<file path="src/rtl/cmp_sweep_driver_pkg.sv">
// cmp_pkg: definitions shared by the comparator sweep engine and any other
// comparator-family block.
//   state_t    : 2-bit sweep FSM encoding (IDLE=0, APPLY=1, CHECK=2, FINISH=3)
//   CMP_MAX_W  : widest operand cmp_expect accepts; narrower operands are
//                zero-extended by the caller, which keeps the compare unsigned
//   cmp_expect : reference result packed as {eq, gt, lt}
package cmp_pkg;

  typedef enum logic [1:0] {
    IDLE   = 2'd0,
    APPLY  = 2'd1,
    CHECK  = 2'd2,
    FINISH = 2'd3
  } state_t;

  localparam int CMP_MAX_W = 32;

  function automatic logic [2:0] cmp_expect(input logic [CMP_MAX_W-1:0] a,
                                            input logic [CMP_MAX_W-1:0] b);
    return {a == b, a > b, a < b};
  endfunction

endpackage

</file>
<file path="src/rtl/cmp_sweep_driver_if.sv">
// Operand/response bus between the sweep engine and the comparator under test.
//   cmp_a, cmp_b          : operands, driven by the engine (master)
//   cmp_eq, cmp_gt, cmp_lt: comparator response, driven by the comparator (slave)
interface cmp_sweep_driver_if #(
  parameter int WIDTH = 3
);

  logic [WIDTH-1:0] cmp_a;
  logic [WIDTH-1:0] cmp_b;
  logic             cmp_eq;
  logic             cmp_gt;
  logic             cmp_lt;

  modport master (
    output cmp_a,
    output cmp_b,
    input  cmp_eq,
    input  cmp_gt,
    input  cmp_lt
  );

  modport slave (
    input  cmp_a,
    input  cmp_b,
    output cmp_eq,
    output cmp_gt,
    output cmp_lt
  );

endinterface

</file>
<file path="src/rtl/cmp_sweep_driver_golden.sv">
// cmp_golden: parameterised combinational reference magnitude comparator.
//   a, b       in  WIDTH : unsigned operands
//   eq, gt, lt out 1     : a==b, a>b, a<b
module cmp_golden
  import cmp_pkg::*;
#(
  parameter int WIDTH = 3
) (
  input  logic [WIDTH-1:0] a,
  input  logic [WIDTH-1:0] b,
  output logic             eq,
  output logic             gt,
  output logic             lt
);

  logic [CMP_MAX_W-1:0] a_ext;
  logic [CMP_MAX_W-1:0] b_ext;
  logic [2:0]           res;

  assign a_ext = CMP_MAX_W'(a);
  assign b_ext = CMP_MAX_W'(b);
  assign res   = cmp_expect(a_ext, b_ext);

  assign eq = res[2];
  assign gt = res[1];
  assign lt = res[0];

endmodule

</file>
<file path="src/rtl/cmp_sweep_driver.sv">
// cmp_sweep_driver: in-system self-test engine for a WIDTH-bit magnitude
// comparator. Sweeps every (a, b) pair with a in the outer loop, holds each
// vector for SETTLE cycles, samples the response on the following cycle and
// compares it with cmp_golden.
//   clk, rst_n  : clock (rising edge), asynchronous active-low reset
//   start       : run request, honoured in IDLE or FINISH only
//   bus         : master side of cmp_sweep_driver_if (operands out, response in)
//   busy        : sweep in progress
//   done, pass  : sweep complete / complete with zero mismatches
//   err_count   : number of mismatching vectors
//   fail_valid, fail_a, fail_b : first mismatching vector
module cmp_sweep_driver
  import cmp_pkg::*;
#(
  parameter int WIDTH  = 3,
  parameter int SETTLE = 1
) (
  input  logic               clk,
  input  logic               rst_n,
  input  logic               start,
  cmp_sweep_driver_if.master bus,
  output logic               busy,
  output logic               done,
  output logic               pass,
  output logic [2*WIDTH:0]   err_count,
  output logic               fail_valid,
  output logic [WIDTH-1:0]   fail_a,
  output logic [WIDTH-1:0]   fail_b
);

  localparam int             EW       = 2 * WIDTH + 1;
  localparam int             CW       = (SETTLE > 1) ? $clog2(SETTLE) : 1;
  localparam logic [CW-1:0]  CNT_LAST = CW'(SETTLE - 1);
  localparam logic [CW-1:0]  CNT_ONE  = CW'(1);
  localparam logic [WIDTH-1:0] OP_MAX = '1;
  localparam logic [WIDTH-1:0] OP_ONE = WIDTH'(1);

  state_t           state;
  state_t           state_nxt;
  logic [CW-1:0]    cnt;
  logic [WIDTH-1:0] a_q;
  logic [WIDTH-1:0] b_q;
  logic             exp_eq;
  logic             exp_gt;
  logic             exp_lt;
  logic             mismatch;
  logic             last_vec;
  logic             launch;
  logic             check_exit;
  logic [EW-1:0]    err_nxt;

  cmp_golden #(
    .WIDTH(WIDTH)
  ) u_golden (
    .a  (a_q),
    .b  (b_q),
    .eq (exp_eq),
    .gt (exp_gt),
    .lt (exp_lt)
  );

  assign bus.cmp_a = a_q;
  assign bus.cmp_b = b_q;

  // Non-one-hot responses fall out naturally as mismatches: the golden value
  // is always one-hot, so any extra or missing bit differs from it.
  assign mismatch = {bus.cmp_eq, bus.cmp_gt, bus.cmp_lt} != {exp_eq, exp_gt, exp_lt};
  assign last_vec = (a_q == OP_MAX) && (b_q == OP_MAX);
  assign err_nxt  = err_count + EW'(mismatch);

  always_ff @(posedge clk or negedge rst_n) begin
    if (!rst_n) begin
      state <= IDLE;
    end else begin
      state <= state_nxt;
    end
  end

  always_comb begin
    state_nxt  = state;
    launch     = 1'b0;
    check_exit = 1'b0;
    case (state)
      IDLE, FINISH: begin
        if (start) begin
          state_nxt = APPLY;
          launch    = 1'b1;
        end
      end
      APPLY: begin
        if (cnt == CNT_LAST) begin
          state_nxt = CHECK;
        end
      end
      CHECK: begin
        check_exit = 1'b1;
        state_nxt  = last_vec ? FINISH : APPLY;
      end
      default: begin
        state_nxt = IDLE;
      end
    endcase
  end

  // Operand walk, settle counter and result bookkeeping. The response is only
  // ever consumed here, so no output has a combinational path from cmp_*.
  always_ff @(posedge clk or negedge rst_n) begin
    if (!rst_n) begin
      a_q        <= '0;
      b_q        <= '0;
      cnt        <= '0;
      busy       <= 1'b0;
      done       <= 1'b0;
      pass       <= 1'b0;
      err_count  <= '0;
      fail_valid <= 1'b0;
      fail_a     <= '0;
      fail_b     <= '0;
    end else if (launch) begin
      a_q        <= '0;
      b_q        <= '0;
      cnt        <= '0;
      busy       <= 1'b1;
      done       <= 1'b0;
      pass       <= 1'b0;
      err_count  <= '0;
      fail_valid <= 1'b0;
      fail_a     <= '0;
      fail_b     <= '0;
    end else begin
      if (state == APPLY) begin
        cnt <= cnt + CNT_ONE;
      end
      if (check_exit) begin
        cnt       <= '0;
        err_count <= err_nxt;
        if (mismatch && !fail_valid) begin
          fail_valid <= 1'b1;
          fail_a     <= a_q;
          fail_b     <= b_q;
        end
        // On the last vector the operands stay put so (max, max) remains
        // visible while FINISH holds the verdict.
        if (last_vec) begin
          busy <= 1'b0;
          done <= 1'b1;
          pass <= (err_nxt == '0);
        end else if (b_q == OP_MAX) begin
          b_q <= '0;
          a_q <= a_q + OP_ONE;
        end else begin
          b_q <= b_q + OP_ONE;
        end
      end
    end
  end

endmodule

</file>
<file path="src/flat_wrapper.sv">
// flat-port wrapper written by rule: the top's interface ports become plain ports
module cmp_sweep_driver_flat import cmp_pkg::*;
#(
  parameter int WIDTH  = 3,
  parameter int SETTLE = 1
)
  (clk, rst_n, start, busy, done, pass, err_count, fail_valid, fail_a, fail_b, bus_cmp_a, bus_cmp_b, bus_cmp_eq, bus_cmp_gt, bus_cmp_lt);
  cmp_sweep_driver_if #(.WIDTH(WIDTH)) bus_i ();
  input  logic clk;
  input  logic rst_n;
  input  logic start;
  output logic busy;
  output logic done;
  output logic pass;
  output logic [2*WIDTH:0] err_count;
  output logic fail_valid;
  output logic [WIDTH-1:0] fail_a;
  output logic [WIDTH-1:0] fail_b;
  output wire logic [$bits(bus_i.cmp_a)-1:0] bus_cmp_a;
  output wire logic [$bits(bus_i.cmp_b)-1:0] bus_cmp_b;
  input wire logic [$bits(bus_i.cmp_eq)-1:0] bus_cmp_eq;
  input wire logic [$bits(bus_i.cmp_gt)-1:0] bus_cmp_gt;
  input wire logic [$bits(bus_i.cmp_lt)-1:0] bus_cmp_lt;
  assign bus_cmp_a = bus_i.cmp_a;
  assign bus_cmp_b = bus_i.cmp_b;
  assign bus_i.cmp_eq = bus_cmp_eq;
  assign bus_i.cmp_gt = bus_cmp_gt;
  assign bus_i.cmp_lt = bus_cmp_lt;
  cmp_sweep_driver #(.WIDTH(WIDTH), .SETTLE(SETTLE)) u_core (.clk(clk), .rst_n(rst_n), .start(start), .bus(bus_i), .busy(busy), .done(done), .pass(pass), .err_count(err_count), .fail_valid(fail_valid), .fail_a(fail_a), .fail_b(fail_b));
endmodule
</file>
<file path="config.mk">
export PLATFORM = ihp-sg13g2
export DESIGN_NAME = cmp_sweep_driver_flat
export DESIGN_NICKNAME = d
export VERILOG_FILES = /design/src/rtl/cmp_sweep_driver_pkg.sv /design/src/rtl/cmp_sweep_driver_if.sv /design/src/rtl/cmp_sweep_driver_golden.sv /design/src/rtl/cmp_sweep_driver.sv /design/src/flat_wrapper.sv
export SDC_FILE = /design/constraint.sdc
export NUM_CORES = 1
export LEC_CHECK = 0
export BUFFER_PORTS_ARGS = -buffer_cell sg13g2_buf_2
export CORE_MARGIN = 24
export CORE_UTILIZATION = 35
export DETAILED_ROUTE_END_ITERATION = 10
export GPL_TIMING_DRIVEN = 0
export SLEW_MARGIN = 20
export SYNTH_ARGS = -nofsm -noshare
export SYNTH_HDL_FRONTEND = slang
export SYNTH_SLANG_ARGS = --single-unit
</file>
<file path="constraint.sdc">
create_clock -name clk -period 1.8 [get_ports clk]
set_input_delay 0.27 -clock clk [delete_from_list [all_inputs] [get_ports clk]]
set_output_delay 0.27 -clock clk [all_outputs]
set_load 0.01 [all_outputs]
</file>
==> results of run 1 <==
[critical path: stages (launching register included)]
cell,delay (ns)
sg13g2_dfrbpq_1,0.28
sg13g2_nand2b_1,0.15
sg13g2_nand4_1,0.15
sg13g2_nand4_1,0.12
sg13g2_nand4_1,0.25
sg13g2_buf_4,0.15
sg13g2_buf_1,0.15
sg13g2_or4_1,0.19
sg13g2_o21ai_1,0.04
[registers in the layout (all words and copies together), names as in the netlist]
name,count
u_core.fail_a,3
u_core.bus.cmp_b,3
u_core.fail_valid,1
u_core.cnt,1
u_core.fail_b,3
u_core.bus.cmp_a,3
u_core.busy,1
u_core.err_count,7
u_core.state,2
u_core.pass,1
u_core.done,1
[area by class of cell]
type | count | area, um2
plain buffers | 5 | 78.0
clock buffers | 5 | 72.6
clock inverters | 2 | 10.9
fillers | 435 | 3770
inverters | 8 | 43.5
multi-input cells | 109 | 1160
flip-flops and latches | 26 | 1270
repair buffers | 39 | 334
[logic make-up (layout without fill, tap and decap cells)]
kind of cell / count (synthesis) / count (layout) / share of synthesized area
buf+inv: 13 / 59 / 0.0476
compound gates: 19 / 19 / 0.0767
simple gates: 76 / 76 / 0.288
xor+xnor: 7 / 7 / 0.0398
flops: 26 / 26 / 0.499
mux: 7 / 7 / 0.0497
[worst paths after layout]
kind,startpoint,end
min,start,u_core.cnt
max reg2reg,u_core.bus.cmp_b[2],u_core.err_count[3]
max,u_core.bus.cmp_b[2],u_core.err_count[3]
max in group asynchronous,rst_n,u_core.cnt
min in group asynchronous,rst_n,u_core.fail_b[1]
min reg2reg,u_core.done,u_core.done
[layer usage]
metal   global-route usage  part of all wire
Metal5                   0                 0
Metal4                   0             0.017
Metal3              0.0700              0.48
Metal2               0.110              0.50
[power by group]
group	switching (mW)	internal (mW)	total, mW
clock	0.130	0.106	0.236
combinational	0.284	0.257	0.541
sequential	0.0705	0.936	1.01
total	0.484	1.30	1.78
[synth_stat cells]
| master | n | area share |
|---|---|---|
| sg13g2_a21oi_1 | 6 | 0.021 |
| sg13g2_a21o_1 | 6 | 0.030 |
| sg13g2_nand2_1 | 10 | 0.028 |
| sg13g2_a22oi_1 | 1 | 0.0042 |
| sg13g2_and2_1 | 12 | 0.043 |
| sg13g2_xor2_1 | 3 | 0.017 |
| sg13g2_nand3_1 | 10 | 0.036 |
| sg13g2_nor3_1 | 4 | 0.014 |
| sg13g2_and4_1 | 1 | 0.0057 |
| sg13g2_mux2_1 | 7 | 0.050 |
| sg13g2_or3_1 | 1 | 0.0050 |
| sg13g2_nand4_1 | 8 | 0.034 |
| sg13g2_buf_8 | 2 | 0.018 |
| sg13g2_nand2b_1 | 5 | 0.018 |
| sg13g2_nor2b_1 | 4 | 0.014 |
| sg13g2_xnor2_1 | 4 | 0.023 |
| sg13g2_nor2_2 | 1 | 0.0043 |
| sg13g2_nor4_2 | 1 | 0.0085 |
| sg13g2_or2_1 | 2 | 0.0071 |
| sg13g2_nor2_1 | 8 | 0.023 |
| sg13g2_or4_1 | 5 | 0.028 |
| sg13g2_buf_2 | 1 | 0.0036 |
| sg13g2_inv_1 | 8 | 0.017 |
| sg13g2_buf_4 | 1 | 0.0057 |
| sg13g2_nand3b_1 | 2 | 0.0099 |
| sg13g2_nor2b_2 | 1 | 0.0050 |
| sg13g2_o21ai_1 | 6 | 0.021 |
| sg13g2_nor4_1 | 1 | 0.0043 |
| sg13g2_dfrbpq_1 | 26 | 0.50 |
| sg13g2_buf_1 | 1 | 0.0028 |
[metrics by stage]
stage	hold WS, ns	power, mW	worst slack, ns	cells	cell area [um2]
global route	0.310	1.89	0.0342	194	2970
finish	0.305	1.78	0.202	194	2970
CTS	0.296	1.79	0.206	194	2970
floorplan	0.280	1.36	0.542	148	2550
global placement	0.294	1.51	0.374	176	2810
detailed placement	0.308	1.56	0.230	187	2890
==> Implementation_results.wiki, run 1 <==
{| class="wikitable"
! Metric !! Value
|-
| Outcome || completed
|-
| Dpl hpwl || 4.27 mm
|-
| Count of pins over their slew limit || 0
|-
| Final layout net count || 200
|-
| Floorplan Core Area || 0.00674 mm2
|-
| Most frequent cells in the layout || 29 x sg13g2_buf_2, 26 x sg13g2_dfrbpq_1, 12 x sg13g2_and2_1, 12 x sg13g2_buf_1
|-
| Sort of element at the end of the critical path || flop
|-
| Clock tree from TritonCTS || done
|-
| Detail-routed via count per cell || ~6.3
|-
| Cell area after synthesis || 0.00255 mm2
|-
| Detailed Route WL || 5.42 mm
|-
| Number of cells traversed by the worst hold path || 3
|-
| Wire length of the first global-routing pass || 8.60 mm
|-
| Critical path type || flop to flop
|-
| CTS Sinks || 26
|-
| Share of the core filled with cells in the final layout || 0.441
|-
| IO buf count || 28
|-
| Source-to-sink clock delay at the later pin of the worst-skew pair || 0.20 ns
|-
| Number of global-route vias before repair || approximately 1200
|-
| Maximum achievable frequency || approximately 630 MHz
|-
| Number of library cell types mapped by synthesis || 30
|-
| Hold buffer count at CTS || 0
|-
| Worst Hold Class || input port to flop
|-
| Layout cell share with drive strength beyond 1 || 0.206
|-
| Power Dens Cells || 600 mW/mm2
|-
| Time the worst path needs with I/O delays and setup || between 1.5 and 2 ns
|-
| Sequential cell area fraction in the yosys report || 0.499
|-
| Final routed DRC violation total || 0
|-
| Most common cell after layout, fill and taps aside || sg13g2_buf_2
|-
| Flop2flop setup slack || about 0.2 ns
|-
| Initial DRC Count || 89
|-
| Synth Net Count || 154
|-
| Metal4 wire len || 91 um
|-
| Post-DRT Antenna Nets || 0
|-
| Setup TNS Final || 0 ns
|-
| Drt first pass iters || 4
|-
| I/O pin cnt || 29
|-
| Overall via count from detail_route || 1218
|-
| Clock root buffer master || sg13g2_buf_4
|-
| Total Die Area || 0.0178 mm2
|-
| Syn_area_per_cell || ~17 um2
|-
| Overall global routing resource usage || 0.0438
|-
| Measured slew at the worst slew-check pin || approximately 0.25 ns
|-
| Sum of Metal3 wire segment lengths after detailed routing || 2.61 mm
|-
| Nature of the critical path startpoint || flop
|-
| DIE WIDTH || 133 um
|-
| WL per Instance || approximately 28 um
|-
| Post-route clock skew || ~0.0057 ns
|-
| Vert. Die Dim || 133 um
|-
| Area grow syn2layout || 16.3%
|-
| WP data required || 1.87 ns
|-
| Number of gates resized after CTS || 0
|-
| Hold Fails Final Rpt || 0
|-
| Peak supply drop || approximately 0.0096 V
|-
| Final estimated routing congestion in global placement || about 0.52
|-
| Starting density of the core || 0.379
|-
| Antenna fix cells || 0
|-
| Number of tap cells added at floorplan || 0
|-
| Flops & latches, synth || 26
|-
| Total CTS buffers || 5
|-
| Largest buffer count on any clock path || 2
|-
| Setup violators final || 0
|-
| GR Overflow Total || 0
|-
| Post-Synthesis Cells || 148
|-
| Max-fanout violation count || 0
|-
| Period utilisation layout || 0.888
|-
| Routed Metal2 length || 2.72 mm
|-
| Leakage dissipation || 247 nW
|-
| Number of warnings printed during yosys synthesis || 1
|-
| Arrival time worst endpoint || between 1.5 and 2 ns
|-
| Maximum number of pins on one net before global-route repair || 9
|-
| Clock-pin slew reported for the worst setup and hold paths after clock tree synthesis || 0.05 ns
|-
| Maxcap violations || 0
|-
| FP Rows || 21
|-
| Antenna violations before repair || 0
|-
| Worst Reg2Reg Path Length in Cells || 8
|-
| Worst-path maximum fanout || 8
|-
| Setup repair after global routing missed its margin || false
|-
| Number of setup buffers added after CTS || 0
|-
| Relative slew slack || 0.899
|-
| Htree depth || 2
|}
No activity file was read; power rests on OpenSTA's default activity.
==> run 2, diff against run 1 <==
--- a/config.mk
+++ b/config.mk
@@ -7,9 +7,11 @@
 export LEC_CHECK = 0
 export BUFFER_PORTS_ARGS = -buffer_cell sg13g2_buf_2
 export CORE_MARGIN = 24
-export CORE_UTILIZATION = 35
+export CORE_UTILIZATION = 61
+export CTS_BUF_LIST = sg13g2_buf_8
 export DETAILED_ROUTE_END_ITERATION = 10
 export GPL_TIMING_DRIVEN = 0
+export PLACE_DENSITY = 0.88
 export SLEW_MARGIN = 20
 export SYNTH_ARGS = -nofsm -noshare
 export SYNTH_HDL_FRONTEND = slang
==> Implementation_results.wiki, run 2 (same netlist as run 1, synthesis figures left out) <==
{| class="wikitable"
! Metric !! Value
|-
| End point of the critical path || u_core.err_count[3]
|-
| Time the worst path needs with I/O delays and setup || 1.66 ns (+0.0620 ns)
|-
| Nature of the critical path startpoint || flop
|-
| Source-to-sink clock delay at the later pin of the worst-skew pair || 0.14 ns (-0.06 ns)
|-
| FP Rows || 16 (-24%)
|-
| Overall via count from detail_route || 1243 (+2.1%)
|-
| Outcome || completed
|-
| Htree depth || 2 (unchanged)
|-
| Worst Reg2Reg Path Length in Cells || 8 (unchanged)
|-
| Most flops, register || u_core.err_count
|-
| Sequential cell area || 0.00127 mm2 (unchanged)
|-
| Post-DRT Antenna Nets || 0 (unchanged)
|-
| Post-placement cell count || 187 (unchanged)
|-
| Antenna violations before repair || 0 (unchanged)
|-
| Setup TNS Final || 0 ns (unchanged)
|-
| Cell area after placement || 0.00289 mm2 (unchanged)
|-
| DIE WIDTH || 113 um (-16%)
|-
| Antenna fix cells || 0 (unchanged)
|-
| Layout cell share with drive strength beyond 1 || 0.206 (unchanged)
|-
| Largest buffer count on any clock path || 2 (unchanged)
|-
| Area taken by multi-input logic gates || 0.00116 mm2 (unchanged)
|-
| Worst-path maximum fanout || 8 (unchanged)
|-
| WL per Instance || 27.5 um (-1.5%)
|-
| Measured slew at the worst slew-check pin || 0.260 ns (+0.00646 ns)
|-
| Most frequent cells in the layout || 29 x sg13g2_buf_2, 26 x sg13g2_dfrbpq_1, 12 x sg13g2_and2_1, 12 x sg13g2_buf_1
|-
| WP data required || 1.81 ns (-0.06 ns)
|-
| Relative slew slack || 0.896 (-0.00258)
|-
| Flop2flop setup slack || 0.14 ns (-0.06 ns)
|-
| Area grow syn2layout || 18.1%
|-
| Arrival time worst endpoint || 1.67 ns (about the same)
|-
| Initial DRC Count || 87 (-2.2%)
|-
| Hold path startpoint || u_core.cnt
|-
| Sort of element at the end of the critical path || flop
|-
| Number of global-route vias before repair || 1267 (+1.7%)
|-
| Dpl hpwl || 4.18 mm (-2.1%)
|-
| Maximum achievable frequency || 602 MHz (-3.7%)
|-
| Sum of Metal3 wire segment lengths after detailed routing || 2.26 mm (-13%)
|-
| Most common cell after layout, fill and taps aside || sg13g2_buf_2
|-
| Cell Count, Final, Fillers Out || 194 (unchanged)
|-
| Wire length of the first global-routing pass || 8.34 mm (-3.1%)
|-
| Peak supply drop || 0.00564 V (-41%)
|-
| Critical path type || flop to flop
|-
| Leakage dissipation || 73.3 nW (-70%)
|-
| Family with the most delay on the worst path || simple AND/OR/NAND/NOR gates
|-
| GR Overflow Total || 0 (unchanged)
|-
| Final routed DRC violation total || 0 (unchanged)
|-
| Topmost layer with routed signal wires || Metal4
|-
| Starting density of the core || 0.657 (+0.278)
|-
| Total Die Area || 0.0127 mm2 (-29%)
|-
| Final estimated routing congestion in global placement || 0.511 (-2.6%)
|-
| Hold buffer count at CTS || 0 (unchanged)
|-
| Power Dens Cells || 630 mW/mm2 (+5.0%)
|-
| Design Area, Final || 0.00302 mm2 (+1.5%)
|-
| Metal4 wire len || 253 um (+180%)
|-
| Maximum number of pins on one net before global-route repair || 9 (unchanged)
|-
| I/O pin cnt || 29 (unchanged)
|-
| Number of tap cells added at floorplan || 0 (unchanged)
|-
| Period utilisation layout || 0.922 (+0.0345)
|-
| Routed Metal2 length || 2.83 mm (+3.9%)
|-
| IO buf count || 28 (unchanged)
|-
| CTS Sinks || 26 (unchanged)
|-
| Drt first pass iters || 4 (unchanged)
|-
| Slowest library cell on the worst path || sg13g2_nand4_1
|-
| Vert. Die Dim || 113 um (-16%)
|-
| Final layout net count || 200 (unchanged)
|-
| Crit path largest cell delay || 0.26 ns (-0.02 ns)
|-
| Max-fanout violation count || 0 (unchanged)
|-
| Worst Hold Class || flop to flop
|-
| Detail-routed via count per cell || 6.41 (+2.1%)
|-
| Detailed Route WL || 5.34 mm (-1.5%)
|-
| Hold Fails Final Rpt || 0 (unchanged)
|-
| Number of setup buffers added after CTS || 0 (unchanged)
|-
| Setup repair after global routing missed its margin || false
|-
| Post-route clock skew || 0.00343 ns (-0.00229 ns)
|-
| Count of pins over their slew limit || 0 (unchanged)
|-
| Total of fill cells in the finished design || 171 (-61%)
|-
| Overall global routing resource usage || 0.0601 (+0.0163)
|-
| Clock tree from TritonCTS || done
|-
| Clock root buffer master || sg13g2_buf_8
|-
| Clock-pin slew reported for the worst setup and hold paths after clock tree synthesis || 0.03 ns (-0.02 ns)
|-
| Crit path launch || u_core.bus.cmp_b[2]
|-
| Total CTS buffers || 5 (unchanged)
|-
| Cell breakdown of the critical path || nand2b_1 -> a21oi_1 -> a21o_1 -> nand4_1 -> buf_4 -> buf_1 -> or4_1 -> o21ai_1
|-
| Setup violators final || 0 (unchanged)
|-
| Destination of the worst register-to-register timing path || u_core.err_count[3]
|-
| Worst Path Buf+Inv || 2 (unchanged)
|-
| Maxcap violations || 0 (unchanged)
|-
| Number of gates resized after CTS || 0 (unchanged)
|-
| Number of flip-flops in the largest register || 7 (unchanged)
|-
| Floorplan Core Area || 0.00389 mm2 (-42%)
|-
| Startpoint of the most critical register-to-register path || u_core.bus.cmp_b[2]
|-
| Total number of cells along the worst setup path || 8 (unchanged)
|}
## run 2: changes by cell type in the layout (fill, tap and decap cells not counted)
cell          change
sg13g2_buf_4      -5
sg13g2_buf_8      +5
## run 2: final cells by class
class                           count  area share
Buffer                              5      0.0259
Clock buffer                        5      0.0391
Clock inverter                      2     0.00361
Inverter                            8      0.0144
Multi-Input combinational cell    109       0.384
Sequential cell                    26       0.422
Timing Repair Buffer               39       0.111
## run 2: stage by stage
step	power (mW)	utilization	hold WS [ns]	setup slack, ns
4_1_cts	1.91	0.776	0.322	0.185
2_1_floorplan	1.36	-	0.280	0.542
3_3_place_gp	1.50	0.722	0.297	0.442
3_5_place_dp	1.56	0.743	0.311	0.203
6_report	1.90	0.776	0.320	0.140
5_1_grt	1.99	0.776	0.339	0.0244
## run 2: how the worst min path moves through the flow
stage,endpoint,slack [ns],cells after the start
after detailed placement,u_core.cnt,0.31,1
final,u_core.cnt,0.32,1
after global placement,u_core.done,0.30,1
after global routing,u_core.busy,0.34,1
after floorplan,u_core.cnt,0.28,1
after CTS,u_core.cnt,0.32,1
## run 2: where the power goes
group / switching [mW] / total [mW] / internal, mW
sequential: 0.0675 / 1.01 / 0.940
clock: 0.138 / 0.347 / 0.208
combinational: 0.290 / 0.548 / 0.257
## run 2: per-layer routing
layer   up-vias  GRT usage
Metal5        -          0
Metal4        0    0.00190
Metal3       50     0.0874
Metal2      558      0.161
Metal1      635          -
==> run 3, diff against run 2 <==
--- a/config.mk
+++ b/config.mk
@@ -11,7 +11,8 @@
 export CTS_BUF_LIST = sg13g2_buf_8
 export DETAILED_ROUTE_END_ITERATION = 10
 export GPL_TIMING_DRIVEN = 0
-export PLACE_DENSITY = 0.88
+export PLACE_DENSITY = 0.95
+export REMOVE_ABC_BUFFERS = 1
 export SLEW_MARGIN = 20
 export SYNTH_ARGS = -nofsm -noshare
 export SYNTH_HDL_FRONTEND = slang
==> Implementation_results.wiki, run 3 (same netlist as run 1, synthesis figures left out) <==
{| class="wikitable"
! Metric !! Value
|-
| Post-placement cell count || 185 (-1.1%)
|-
| WP data required || 1.82 ns (about the same)
|-
| Worst Hold Class || flop to flop
|-
| Vert. Die Dim || 113 um (unchanged)
|-
| Starting density of the core || 0.657 (unchanged)
|-
| Post-DRT Antenna Nets || 0 (unchanged)
|-
| Cell Count, Final, Fillers Out || 192 (-1.0%)
|-
| Area grow syn2layout || 15.9%
|-
| Number of tap cells added at floorplan || 0 (unchanged)
|-
| Hold Fails Final Rpt || 0 (unchanged)
|-
| Final routed DRC violation total || 0 (unchanged)
|-
| Final layout net count || 198 (-1.0%)
|-
| Clock root buffer master || sg13g2_buf_8
|-
| Wire length of the first global-routing pass || 8.38 mm (+0.52%)
|-
| Post-layout worst setup margin || 0.239 ns (+0.0990 ns)
|-
| Worst Reg2Reg Path Length in Cells || 7 (-1)
|-
| Measured slew at the worst slew-check pin || 0.288 ns (+0.0280 ns)
|-
| WL per Instance || 27.9 um (+1.3%)
|-
| Post-route clock skew || 0.00392 ns (+0.000489 ns)
|-
| Pre-CTS setup slack || 0.281 ns (+0.0783 ns)
|-
| Number of gates resized after CTS || 0 (unchanged)
|-
| Arrival time worst endpoint || 1.59 ns (-0.08 ns)
|-
| Antenna fix cells || 0 (unchanged)
|-
| Max-fanout violation count || 0 (unchanged)
|-
| Most frequent cells in the layout || 28 x sg13g2_buf_2, 26 x sg13g2_dfrbpq_1, 14 x sg13g2_buf_1
|-
| GR Overflow Total || 0 (unchanged)
|-
| Sort of element at the end of the critical path || flop
|-
| Largest buffer count on any clock path || 2 (unchanged)
|-
| Sequential fraction of design power || 0.541 (+0.011)
|-
| Source-to-sink clock delay at the later pin of the worst-skew pair || 0.15 ns (about the same)
|-
| Maxcap violations || 0 (unchanged)
|-
| Number of setup buffers added after CTS || 0 (unchanged)
|-
| Count of pins over their slew limit || 0 (unchanged)
|-
| Most common cell after layout, fill and taps aside || sg13g2_buf_2
|-
| Critical path type || flop to flop
|-
| Peak supply drop || 0.00844 V (+50%)
|-
| Sequential cell area || 0.00127 mm2 (unchanged)
|-
| Setup violators final || 0 (unchanged)
|-
| Initial DRC Count || 103 (+18%)
|-
| Total Die Area || 0.0127 mm2 (unchanged)
|-
| Int Pwr || 1.36 mW (-3.1%)
|-
| Floorplan Core Area || 0.00389 mm2 (unchanged)
|-
| Relative slew slack || 0.885 (-0.0112)
|-
| Share of total power in combinational logic || 0.269 (-0.019)
|-
| Overall via count from detail_route || 1277 (+2.7%)
|-
| Leakage dissipation || 75.9 nW (+3.5%)
|-
| Worst hold slack || 0.311 ns (-0.00811 ns)
|-
| Switch share || 0.266 (+0.00537)
|-
| Share of the core filled with cells in the final layout || 0.761 (-0.0145)
|-
| Nature of the critical path startpoint || flop
|-
| Clock tree from TritonCTS || done
|-
| Clock-pin slew reported for the worst setup and hold paths after clock tree synthesis || 0.03 ns (about the same)
|-
| Dpl hpwl || 4.10 mm (-2.0%)
|-
| Most flops, register || u_core.err_count
|-
| Maximum number of pins on one net before global-route repair || 9 (unchanged)
|-
| Detail-routed via count per cell || 6.65 (+3.8%)
|-
| Flop2flop setup slack || 0.24 ns (+0.10 ns)
|-
| FP Rows || 16 (unchanged)
|-
| Maximum achievable frequency || 641 MHz (+6.3%)
|-
| Outcome || completed
|-
| Detailed Route WL || 5.35 mm (+0.26%)
|-
| Number of flip-flops in the largest register || 7 (unchanged)
|-
| Startpoint of the most critical register-to-register path || u_core.bus.cmp_b[1]
|-
| IO buf count || 28 (unchanged)
|-
| Setup TNS Final || 0 ns (unchanged)
|-
| Area taken by multi-input logic gates || 0.00116 mm2 (unchanged)
|-
| Hold buffer count at CTS || 0 (unchanged)
|-
| CTS Sinks || 26 (unchanged)
|-
| Final estimated routing congestion in global placement || 0.524 (+2.6%)
|-
| Destination of the worst register-to-register timing path || u_core.fail_b[0]
|-
| Drt first pass iters || 4 (unchanged)
|-
| Switching power total || 0.494 mW (-0.42%)
|-
| Overall global routing resource usage || 0.0620 (+0.00181)
|-
| Setup repair after global routing missed its margin || false
|-
| Number of global-route vias before repair || 1250 (-1.3%)
|-
| Total of fill cells in the finished design || 172 (+0.58%)
|-
| I/O pin cnt || 29 (unchanged)
|-
| Cell area after placement || 0.00283 mm2 (-1.9%)
|-
| DIE WIDTH || 113 um (unchanged)
|-
| Antenna violations before repair || 0 (unchanged)
|-
| Total design power || 1.86 mW (-2.4%)
|-
| Worst-path maximum fanout || 8 (unchanged)
|-
| Period utilisation layout || 0.867 (-0.0550)
|-
| End point of the critical path || u_core.fail_b[0]
|-
| Design Area, Final || 0.00296 mm2 (-1.9%)
|-
| Htree depth || 2 (unchanged)
|-
| Layout cell share with drive strength beyond 1 || 0.188 (-0.0187)
|-
| Total CTS buffers || 5 (unchanged)
|-
| Time the worst path needs with I/O delays and setup || 1.56 ns (-0.0990 ns)
|-
| Crit path launch || u_core.bus.cmp_b[1]
|-
| Clock network power share || 0.190 (+0.008)
|-
| Power Dens Cells || 627 mW/mm2 (-0.58%)
|}
-- run 3: final cells by class --
type                            instances  area share
Sequential cell                        26       0.430
Multi-Input combinational cell        109       0.392
Timing Repair Buffer                   42       0.120
Clock buffer                            5      0.0398
Inverter                                8      0.0147
Clock inverter                          2     0.00368
-- run 3: worst min-delay path by stage --
stage                startpoint           to  slack, ns  cells after the start
floorplan            u_core.cnt   u_core.cnt       0.28                      1
global placement     u_core.cnt   u_core.cnt       0.29                      1
detailed placement  u_core.busy  u_core.busy       0.30                      1
CTS                 u_core.busy  u_core.busy       0.31                      1
global route        u_core.busy  u_core.busy       0.31                      1
finish              u_core.busy  u_core.busy       0.31                      1
-- run 3: per-layer routing --
metal / wire length [um] / track usage / up-vias / part of all wire
Metal1: - / - / 626 / -
Metal2: 2790 / 0.170 / 592 / 0.52
Metal3: 2170 / 0.0823 / 59 / 0.40
Metal4: 400 / 0.00721 / 0 / 0.075
Metal5: 0 / 0 / - / 0
-- run 3: worst max-delay path, stage by stage, from the launching register on --
cell,delay [ns]
sg13g2_dfrbpq_1,0.18
sg13g2_buf_1,0.16
sg13g2_nand2b_1,0.11
sg13g2_nand4_1,0.18
sg13g2_nand4_1,0.12
sg13g2_nand4_1,0.24
sg13g2_nor2_2,0.24
sg13g2_mux2_1,0.22
-- run 3: power by group through the flow --
stage          registers (mW)  logic [mW]  clock network (mW)
3_5_place_dp             1.01       0.498                   0
2_1_floorplan            1.04       0.260                   0
6_report                 1.00       0.499               0.353
4_1_cts                  1.00       0.499               0.356
3_3_place_gp             1.03       0.399                   0
5_1_grt                  1.02       0.550               0.381
